### src/rtl/sad_block_min_tracker.sv
// Accumulates partial SADs into candidate-block SADs and tracks the minimum over one search.
// A one-cycle done pulse marks the result.
module sad_block_min_tracker #(
    parameter int unsigned BLOCK_WORDS = 16,
    parameter int unsigned ACC_W       = 14,
    parameter int unsigned IDX_W       = 16
) (
    input  logic             Clk,
    input  logic             Reset,
    input  logic             start,
    input  logic [IDX_W-1:0] num_cand,
    input  logic             sad_valid,
    input  logic [9:0]       sad_in,
    output logic             sad_ready,
    output logic             busy,
    output logic             done,
    output logic [ACC_W-1:0] min_sad,
    output logic [IDX_W-1:0] min_index
);

    localparam int unsigned WCNT_W = (BLOCK_WORDS > 1) ? $clog2(BLOCK_WORDS) : 1;
    localparam logic [WCNT_W-1:0] WORD_LAST = WCNT_W'(BLOCK_WORDS - 1);
    localparam logic [ACC_W-1:0]  ACC_ONES  = {ACC_W{1'b1}};

    typedef enum logic [1:0] {StIdle, StRun, StFinish} state_e;

    state_e            state;
    logic [ACC_W-1:0]  acc;
    logic [WCNT_W-1:0] word_cnt;
    logic [IDX_W-1:0]  cand_cnt;
    logic [IDX_W-1:0]  num_lat;

    logic [ACC_W-1:0]  cand_sum;
    logic              accept;
    logic              word_last;
    logic              cand_last;

    always_comb begin
        cand_sum  = acc + {{(ACC_W - 10){1'b0}}, sad_in};
        accept    = sad_valid && busy;
        word_last = (word_cnt == WORD_LAST);
        cand_last = (cand_cnt == num_lat - IDX_W'(1));
    end

    assign sad_ready = busy;

    always_ff @(posedge Clk or posedge Reset) begin
        if (Reset) begin
            state     <= StIdle;
            busy      <= 1'b0;
            done      <= 1'b0;
            min_sad   <= '0;
            min_index <= '0;
            acc       <= '0;
            word_cnt  <= '0;
            cand_cnt  <= '0;
            num_lat   <= '0;
        end else begin
            done <= 1'b0;
            // start has priority over everything, including a word on the same edge
            if (start) begin
                num_lat   <= num_cand;
                acc       <= '0;
                word_cnt  <= '0;
                cand_cnt  <= '0;
                min_sad   <= ACC_ONES;
                min_index <= '0;
                if (num_cand == '0) begin
                    state <= StFinish;
                    busy  <= 1'b0;
                    done  <= 1'b1;
                end else begin
                    state <= StRun;
                    busy  <= 1'b1;
                end
            end else begin
                unique case (state)
                    StIdle: begin
                        state <= StIdle;
                    end
                    StRun: begin
                        if (accept) begin
                            if (word_last) begin
                                if (cand_sum < min_sad) begin
                                    min_sad   <= cand_sum;
                                    min_index <= cand_cnt;
                                end
                                acc      <= '0;
                                word_cnt <= '0;
                                cand_cnt <= cand_cnt + IDX_W'(1);
                                if (cand_last) begin
                                    state <= StFinish;
                                    busy  <= 1'b0;
                                    done  <= 1'b1;
                                end
                            end else begin
                                acc      <= cand_sum;
                                word_cnt <= word_cnt + WCNT_W'(1);
                            end
                        end
                    end
                    StFinish: begin
                        state <= StIdle;
                    end
                    default: begin
                        state <= StIdle;
                        busy  <= 1'b0;
                    end
                endcase
            end
        end
    end

endmodule

### config.mk
export PLATFORM = asap7
export DESIGN_NAME = sad_block_min_tracker
export DESIGN_NICKNAME = d
export VERILOG_FILES = /design/src/rtl/sad_block_min_tracker.sv
export SDC_FILE = /design/constraint.sdc
export NUM_CORES = 1
export LEC_CHECK = 0
export BUFFER_PORTS_ARGS = -buffer_cell BUFx3_ASAP7_75t_R
export CAP_MARGIN = 20
export CORE_MARGIN = 0.5
export CORE_UTILIZATION = 30
export CORNER = TC
export DETAILED_ROUTE_END_ITERATION = 10
export PLACE_DENSITY = 0.48
export SLEW_MARGIN = 20
export SYNTH_ARGS = -nofsm -noshare
export SYNTH_HDL_FRONTEND = slang
export SYNTH_SLANG_ARGS = --single-unit
### constraint.sdc
# times in ps, capacitances in fF
create_clock -name Clk -period 740 [get_ports Clk]
set_input_delay 148 -clock Clk [delete_from_list [all_inputs] [get_ports Clk]]
set_output_delay 148 -clock Clk [all_outputs]
set_load 2 [all_outputs]
==> results of run 1 <==
## cells in the mapped netlist (2+ instances only)
cell type / n
AND2x2: 31
AND3x1: 51
AND4x1: 8
AND5x1: 2
AO211x2: 4
AO21x1: 21
AO221x1: 16
AO22x1: 7
AO31x2: 2
AO32x1: 2
AOI211x1: 2
AOI21x1: 6
AOI221x1: 19
BUFx2: 28
DFFASRHQNx1: 84
INVx1: 73
MAJx2: 5
NAND2x1: 32
NOR2x1: 19
NOR3x1: 5
OA211x2: 8
OA21x2: 27
OA22x2: 2
OA33x2: 3
OAI21x1: 15
OAI22x1: 12
OR2x2: 11
OR3x1: 22
OR4x1: 8
OR5x1: 5
XNOR2x2: 31
XOR2x2: 14
## worst reg2reg max path, delay by kind of cell, from the launching register on
kind / cells / stage delay [ps]
AO/OA/AOI/OAI: 6 / 255
adder cells (fa/ha/maj): 3 / 169
flip-flops: 1 / 75
AND/OR/NAND/NOR: 1 / 25
buffers and inverters: 1 / 22
## metrics by stage
| stage | instances | hold WS, ps |
|---|---|---|
| 5_1_grt | 845 | 60.0 |
| 6_report | 845 | 56.8 |
| 4_1_cts | 843 | 57.1 |
| 2_1_floorplan | 667 | 55.6 |
| 3_3_place_gp | 827 | 57.5 |
| 3_5_place_dp | 827 | 57.5 |
## final cells by class
| type | instances | area, um^2 |
|---|---|---|
| Timing Repair Buffer | 69 | 6.50 |
| Tie cell | 84 | 3.67 |
| Tap cell | 122 | 3.56 |
| Multi-Input combinational cell | 397 | 46.4 |
| Clock inverter | 3 | 0.233 |
| Fill cell | 1336 | 177 |
| Sequential cell | 84 | 31.8 |
| Clock buffer | 13 | 1.52 |
| Inverter | 73 | 3.22 |
## final timing paths
kind	end	slack (ps)	cells past startpoint
min reg2reg	acc[8]$_DFFE_PP0P_	57	1
max in group asynchronous	state[1]$_DFFE_PP0P_	541	4
min in group asynchronous	acc[12]$_DFFE_PP0P_	86	2
max	min_sad[11]$_DFFE_PP0P_	174	11
max reg2reg	min_sad[11]$_DFFE_PP0P_	176	11
min	acc[8]$_DFFE_PP0P_	57	1
## cell families after synthesis
family,synth area share (%)
AO/OA/AOI/OAI,24.0
buffers and inverters,6.37
adder cells (fa/ha/maj),1.03
AND/OR/NAND/NOR,21.8
other,0.0523
flip-flops,38.1
XOR/XNOR,8.64
## power by group
group	total, W	leakage (nW)	internal [W]	switching [W]
Combinational	0.0000922	50.4	0.0000440	0.0000482
Clock	0.0000858	2.11	0.0000385	0.0000473
Sequential	0.000111	13.7	0.000102	0.00000869
## registers in the layout (all words and copies together) (netlist names)
name	cells
state	2
done	1
word_cnt	4
acc	14
min_index	16
num_lat	16
cand_cnt	16
min_sad	14
busy	1
## per-layer routing
layer	global-route usage, %	wire length [um]
M7	0	0
M2	16.5	756
M4	1.25	90
M3	14.7	912
M6	0	0
M5	2.00	41
==> results_dict.tcl, run 1 <==
set metrics [dict create \
    vias 5961 \
    outcome "complete, no violations" \
    areaGrowthSynthToFinish_pct 16.0 \
    totalPowerFinal_w 0.000289 \
    drive_gt1_share_pct 31.7 \
    grt_pass1_vias 5706 \
    pre_cts_ws_ps 106 \
    final_cell_mix "84 x DFFASRHQNx1, 84 x TIEHIx1, 71 x INVx1" \
    cts_htree_levels 3 \
    synth_area_um2 83.6 \
    nets 749 \
    postSynth.asyncResetShare_pct 100 \
    finalSetupViolCount 0 \
    routabilityCongestion 0.542 \
    grt_overflow 0 \
    grt_max_degree 75 \
    crit_path_end_kind "flop" \
    drt_iter0_drc 188 \
    ios 63 \
    clk_latency_ps 66 \
    drt-total-wl_um 1800 \
    period_needed_ps 566 \
    start_util_pct 30.5 \
    slew_headroom_pct 39.7 \
    design_area_um2 96.9 \
    hold_viol_final 0 \
    holdCritStartpoint "acc[8]$_DFFE_PP0P_" \
    max-vdd-ir-drop_mv 0.848 \
    wl_per_cell_um 2.13 \
    cp_top_family "compound AO/OA/AOI/OAI gates" \
    avgSynthCellArea_um2 0.143 \
    antenna_left 0 \
    ctsHoldBuffers 0 \
    crit_buf_inv 1 \
    ys_seq_area_share_pct 38.1 \
    n_antenna_cell 0 \
    drt-pass1-iter-count 4 \
    hpwl_um 1310 \
    viasPerCell 7.05 \
    r2r-start "acc[0]$_DFFE_PP0P_" \
    rsz0062_at_grt "false" \
    fp.dieW_um 17.7 \
    clockBufferDepth 2 \
    hold_path.class "flop to flop" \
    arrival_ps 613 \
    grt_use_total_pct 7.09 \
    fin_util_pct 35.4 \
    maxCapViolCount 0 \
    clkSlewWorstSetupHoldPaths_ps 25 \
    worstSetupStartpointType "primary input" \
    clockRootBuffer "BUFx4" \
    port_buffers 62 \
    yosys.area.top_type "DFFASRHQNx1" \
    ys_warn_count 1 \
    post_cts.repair.setup_buffers 0 \
    worst_slew_pin_slew_ps 193 \
    setup_ws_ps 174 \
    drv_slew 0 \
    p_leak_nw 66.2 \
    post_cts_resized 0 \
    die-area_um2 313 \
    path_cells "BUFx3 > AND2x2 > FAx1 > MAJx2 > MAJx2 > AO221x1 > AOI221x1 > OAI21x1 > AOI221x1 > AO211x2 > AO221x1" \
    core_area_um2 274 \
    cts_inserted_buffers 9 \
    power.density_mw_per_mm2 2980 \
    synth_cell_types 41 \
    ys_ff_latch 84 \
    finClkSkew_ps 4.94 \
    die-height_um 17.7 \
    worst-path-max-fanout 27 \
    slowest_delay_ps 91 \
    finalSetupTns_ps 0 \
    path_class "primary input to flop" \
    synthTopCellsByArea "DFFASRHQNx1 38%, XNOR2x2 5.9%, AND3x1 5.3%, AOI221x1 4.6%, INVx1 3.8%" \
    critPathLaunch "sad_in[0]" \
    synthFlopType "DFFASRHQNx1" \
    drc 0 \
    fin_crit_sh_pct 76.5 \
    crit_slowest_cell "AO211x2" \
    cp.required_ps 787 \
    cts_tree "built" \
    dpl-instance-area_um2 94.5 \
    grt_pass1_wl_um 2900 \
    core.rowCount 61 \
    fmax_mhz 1770 \
    yosysTopAreaCellShare_pct 38.1 \
    syn_inst 584 \
    cts.sinks 84 \
]
Note: power is estimated with default switching activity, not from simulation.
==> run 2, diff against run 1 <==
- PLACE_DENSITY: 0.48 -> 0.5
- clock period: 740 -> 520 ps (I/O delays scaled with it)
==> run 2 against run 1 <==
Net effect:
- sequential share of layout area shrank 0.88 points
- routed wire length grew 0.11%
- global-route usage is essentially flat
- critical path depth grew 4
- combinational power grew 53%
- clock-buffer cell count grew 2
- sequential cell count is the same
- critical path type is now flop to flop
- critical endpoint is now min_sad[10]$_DFFE_PP0P_
==> results_dict.tcl, run 2 (same netlist as run 1, synthesis figures left out) <==
set metrics [dict create \
    r2r_cells 15 \
    maxCapViolCount 0 \
    hold_end "acc[8]$_DFFE_PP0P_" \
    grt_max_degree 61 \
    crit_path_end_kind "flop" \
    start_util_pct 30.5 \
    cts_tree "built" \
    ctsHoldBuffers 0 \
    setup_ws_ps 21.3 \
    grt_use_total_pct 7.10 \
    max-vdd-ir-drop_mv 1.41 \
    path_class "flop to flop" \
    wl_per_cell_um 2.05 \
    period_needed_ps 499 \
    cp_top_family "compound AO/OA/AOI/OAI gates" \
    clockBufferDepth 2 \
    post_cts_resized 0 \
    grt_pass1_vias 5775 \
    die-height_um 17.7 \
    clockRootBuffer "BUFx4" \
    drc 0 \
    cts_inserted_buffers 9 \
    power.density_mw_per_mm2 4170 \
    clk_latency_ps 66 \
    antenna_left 0 \
    areaGrowthSynthToFinish_pct 19.2 \
    drt_iter0_drc 136 \
    viasPerCell 6.91 \
    pre_cts_ws_ps -13.9 \
    rrSetupSlack_ps 21 \
    outcome "complete, no violations" \
    core.rowCount 61 \
    reg.largest.list "cand_cnt (16), min_index (16), num_lat (16)" \
    drive_gt1_share_pct 34.8 \
    final_common_cell "BUFx3" \
    crit_buf_inv 4 \
    worstSetupStartpointType "flop" \
    fp.dieW_um 17.7 \
    hold_depth 1 \
    p_leak_nw 71.5 \
    clkSlewWorstSetupHoldPaths_ps 27 \
    fin_crit_sh_pct 95.9 \
    cts.sinks 84 \
    fin_util_pct 36.4 \
    crit_slowest_cell "DFFASRHQNx1" \
    finClkSkew_ps 5.00 \
    worst-path-max-fanout 16 \
    drt-pass1-iter-count 5 \
    dp.cells 862 \
    worst_slew_pin_slew_ps 220 \
    hpwl_um 1380 \
    finalSetupViolCount 0 \
    path_cells "INVx1 > AND2x4 > FAx1 > INVx1 > MAJx2 > MAJx2 > XNOR2x2 > AO221x1 > AOI221x1 > OAI21x1 > AOI221x1 > BUFx3 > AOI21x1 > BUFx6f > AO211x2" \
    cp.required_ps 568 \
    grt_overflow 0 \
    port_buffers 62 \
    layout.cells.non_filler 878 \
    vias 6071 \
    rsz0062_at_grt "false" \
    post_cts.repair.setup_buffers 0 \
    final_cell_mix "97 x BUFx3, 84 x DFFASRHQNx1, 84 x TIEHIx1" \
    slowest_delay_ps 62 \
    ios 63 \
    arrival_ps 547 \
    routabilityCongestion 0.547 \
    rr_endpoint "min_sad[10]$_DFFE_PP0P_" \
    r2r-start "acc[0]$_DFFE_PP0P_" \
    slew_headroom_pct 31.1 \
    drt-total-wl_um 1800 \
    core_area_um2 274 \
    drv_slew 0 \
    fmax_mhz 2010 \
    grt_pass1_wl_um 2890 \
    die-area_um2 313 \
    hold_viol_final 0 \
    nets 782 \
    n_antenna_cell 0 \
    holdCritStartpoint "acc[8]$_DFFE_PP0P_" \
    cts_htree_levels 3 \
    hold_path.class "flop to flop" \
]
==> run 2: cell types whose count changed in the layout (fill, tap and decap cells not counted), sizes merged <==
cell and delta:
BUF +35, INV -2
==> run 2: routing by layer <==
metal | global-route usage [%] | vias to the layer above | share of wire, % | routed length (um)
M1 | - | 2313 | - | -
M2 | 16.6 | 3460 | 41 | 735
M3 | 15.0 | 247 | 53 | 955
M4 | 1.08 | 51 | 4.4 | 80
M5 | 1.74 | 0 | 1.8 | 32
M6 | 0 | 0 | 0 | 0
M7 | 0 | - | 0 | 0
==> run 2: where the power goes <==
part | switching, W | internal, W
Clock | 0.0000646 | 0.0000522
Sequential | 0.0000116 | 0.000146
Combinational | 0.0000714 | 0.0000697
Total | 0.000148 | 0.000268
==> run 2: final cells by class <==
class                   count  area, um^2
fillers                  1363         174
clock inverters             1      0.0729
repair buffers            102        9.21
tie cells                  84        3.67
multi-input cells         397        46.4
well taps                 122        3.56
clock buffers              15        1.56
flip-flops and latches     84        31.8
inverters                  73        3.22
==> run 2: per-stage QoR <==
| stage | cell area (um^2) | total power, W | TNS, ps | hold slack [ps] |
|---|---|---|---|---|
| after floorplan | 87.5 | 0.000266 | -23.2 | 55.6 |
| after global placement | 97.9 | 0.000302 | -152 | 57.6 |
| after detailed placement | 97.9 | 0.000303 | -216 | 57.3 |
| after CTS | 99.6 | 0.000418 | 0 | 54.9 |
| after global routing | 99.6 | 0.000432 | 0 | 52.0 |
| final | 99.6 | 0.000415 | 0 | 56.6 |
==> run 2: worst max path at each step <==
stage                                   from  depth (start not counted)  slack (ps)                        to
after CTS                 acc[0]$_DFFE_PP0P_                         15          22   min_sad[10]$_DFFE_PP0P_
final                     acc[0]$_DFFE_PP0P_                         15          21   min_sad[10]$_DFFE_PP0P_
after floorplan                    sad_in[0]                         14          -7   min_sad[13]$_DFFE_PP0P_
after global placement             sad_in[0]                         15         -11   min_sad[10]$_DFFE_PP0P_
after global routing      acc[0]$_DFFE_PP0P_                         16           3  min_index[1]$_DFFE_PP0P_
after detailed placement           sad_in[0]                         15         -14   min_sad[12]$_DFFE_PP0P_
==> run 2: worst reg2reg max path, delay by kind of cell (launching register included) <==
kind                     cells  stage delay (ps)
XOR/XNOR                     1               33
AND/OR/NAND/NOR              1               24
AO/OA/AOI/OAI                6              168
buffers and inverters        4               96
flip-flops                   1               62
adder cells (fa/ha/maj)      3               98
==> run 3, diff against run 2 <==
- CTS_BUF_LIST: default -> BUFx16f_ASAP7_75t_R
==> run 3 against run 2 <==
Net effect:
- worst hold slack better by 0.59 ps
- power rose by 21%
- global-route usage hardly changed
- register-to-register slack improved by 3 ps
- combinational power is essentially flat
- die area is the same
- non-clock buffer count stayed put
- fmax increased by 0.66%
- largest power group is now the clock network
- sequential cell count unchanged
- critical endpoint is now min_index[0]$_DFFE_PP0P_
- critical path depth is 1 lower
- critical path type unchanged
- first-iteration DRC count is 2.9% higher
- core utilization is 0.59 points higher
- highest routed layer unchanged
- largest cell class unchanged
==> results_dict.tcl, run 3 (same netlist as run 1, synthesis figures left out) <==
set metrics [dict create \
    power.density_mw_per_mm2 4950 \
    post_cts.repair.setup_buffers 0 \
    port_buffers 62 \
    p_int_w 0.000339 \
    die-height_um 17.7 \
    combPwrFrac_pct 28.2 \
    pre_cts_ws_ps -13.9 \
    grt_max_degree 61 \
    grt_use_total_pct 7.11 \
    post_cts_resized 0 \
    crit_path_end_kind "flop" \
    ctsHoldBuffers 0 \
    arrival_ps 518 \
    clkSlewWorstSetupHoldPaths_ps 11 \
    drive_gt1_share_pct 34.3 \
    grt_overflow 0 \
    ios 63 \
    grt_pass1_wl_um 2900 \
    clkPwrFrac_pct 40.1 \
    cts_inserted_buffers 9 \
    period_needed_ps 495 \
    worstSetupStartpointType "flop" \
    wl_per_cell_um 2.06 \
    start_util_pct 30.5 \
    hold_viol_final 0 \
    final_common_cell "BUFx3" \
    viasPerCell 6.85 \
    core.rowCount 61 \
    areaGrowthSynthToFinish_pct 21.1 \
    die-area_um2 313 \
    clk_latency_ps 49 \
    cp.required_ps 542 \
    drc 0 \
    n_antenna_cell 0 \
    worst_slew_pin_slew_ps 220 \
    cts.sinks 84 \
    dpl-instance-area_um2 97.9 \
    clockBufferDepth 2 \
    grt_pass1_vias 5771 \
    finalSetupViolCount 0 \
    rsz0062_at_grt "false" \
    drt-pass1-iter-count 3 \
    fmax_mhz 2020 \
    setup_ws_ps 24.5 \
    path_class "flop to flop" \
    clockRootBuffer "BUFx16f" \
    cts_tree "built" \
    fp.dieW_um 17.7 \
    hold_depth 1 \
    worst-path-max-fanout 13 \
    outcome "complete, no violations" \
    routabilityCongestion 0.547 \
    cts_htree_levels 3 \
    drv_slew 0 \
    final_cell_mix "97 x BUFx3, 84 x DFFASRHQNx1, 84 x TIEHIx1" \
    hold_path.class "flop to flop" \
    r2r_cells 14 \
    p_switching_w 0.000162 \
    p_sw_share_pct 32.4 \
    max-vdd-ir-drop_mv 2.10 \
    design_area_um2 101 \
    hold_ws_ps 57.2 \
    pwr-share-seq_pct 31.8 \
    drt-total-wl_um 1810 \
    antenna_left 0 \
    nets 782 \
    p_leak_nw 74.5 \
    vias 6014 \
    hpwl_um 1380 \
    core_area_um2 274 \
    maxCapViolCount 0 \
    drt_iter0_drc 140 \
    fin_crit_sh_pct 95.3 \
    reg.largest.list "cand_cnt (16), min_index (16), num_lat (16)" \
    finClkSkew_ps 3.98 \
    slew_headroom_pct 31.3 \
]
## run 3: area by class of cell
cell class / instances / area [um^2]
fill: 1363 / 173
clock inverter: 7 / 0.365
clock buffer: 9 / 2.89
sequential: 84 / 31.8
inverter: 73 / 3.22
multi-input combinational: 397 / 46.4
tap: 122 / 3.56
timing repair buffer: 102 / 9.21
tie: 84 / 3.67
## run 3: metal layers
| layer | vias to the layer above | wire length (um) | global-route usage, % |
|---|---|---|---|
| M3 | 211 | 954 | 15.0 |
| M4 | 45 | 80 | 1.41 |
| M2 | 3445 | 740 | 16.7 |
| M1 | 2313 | - | - |
| M7 | - | 0 | 0 |
| M5 | 0 | 29 | 1.44 |
| M6 | 0 | 0 | 0 |
## run 3: metrics by stage
step	TNS [ps]	util [%]	total power, W	cells
floorplan	-23.2	-	0.000266	667
global placement	-152	35.8	0.000302	862
detailed placement	-216	35.8	0.000303	862
CTS	0	36.9	0.000504	878
global route	0	36.9	0.000518	878
finish	0	36.9	0.000501	878
## run 3: power by group through the flow
stage	logic, W	registers [W]	clock network, W
after global routing	0.000149	0.000160	0.000209
after global placement	0.000141	0.000162	0
after detailed placement	0.000141	0.000162	0
after CTS	0.000142	0.000159	0.000203
after floorplan	0.000106	0.000160	0
final	0.000141	0.000159	0.000201
## run 3: final timing paths
kind / start / slack [ps] / endpoint
min reg2reg: acc[8]$_DFFE_PP0P_ / 57 / acc[8]$_DFFE_PP0P_
max reg2reg: acc[0]$_DFFE_PP0P_ / 25 / min_index[0]$_DFFE_PP0P_
max: acc[0]$_DFFE_PP0P_ / 25 / min_index[0]$_DFFE_PP0P_
max in group asynchronous: Reset / 293 / min_sad[7]$_DFFE_PP0P_
min in group asynchronous: Reset / 102 / acc[12]$_DFFE_PP0P_
min: acc[8]$_DFFE_PP0P_ / 57 / acc[8]$_DFFE_PP0P_
## run 3: critical path, stage by stage, from the launching register on
cell and delay [ps]:
DFFASRHQNx1 58, INVx1 18, AND2x4 24, FAx1 27, INVx1 17, MAJx2 35, MAJx2 35, AO21x1 34
AO21x1 25, OA211x2 40, OA22x2 29, AND3x1 25, AO211x2 44, BUFx3 35, AOI221x1 20
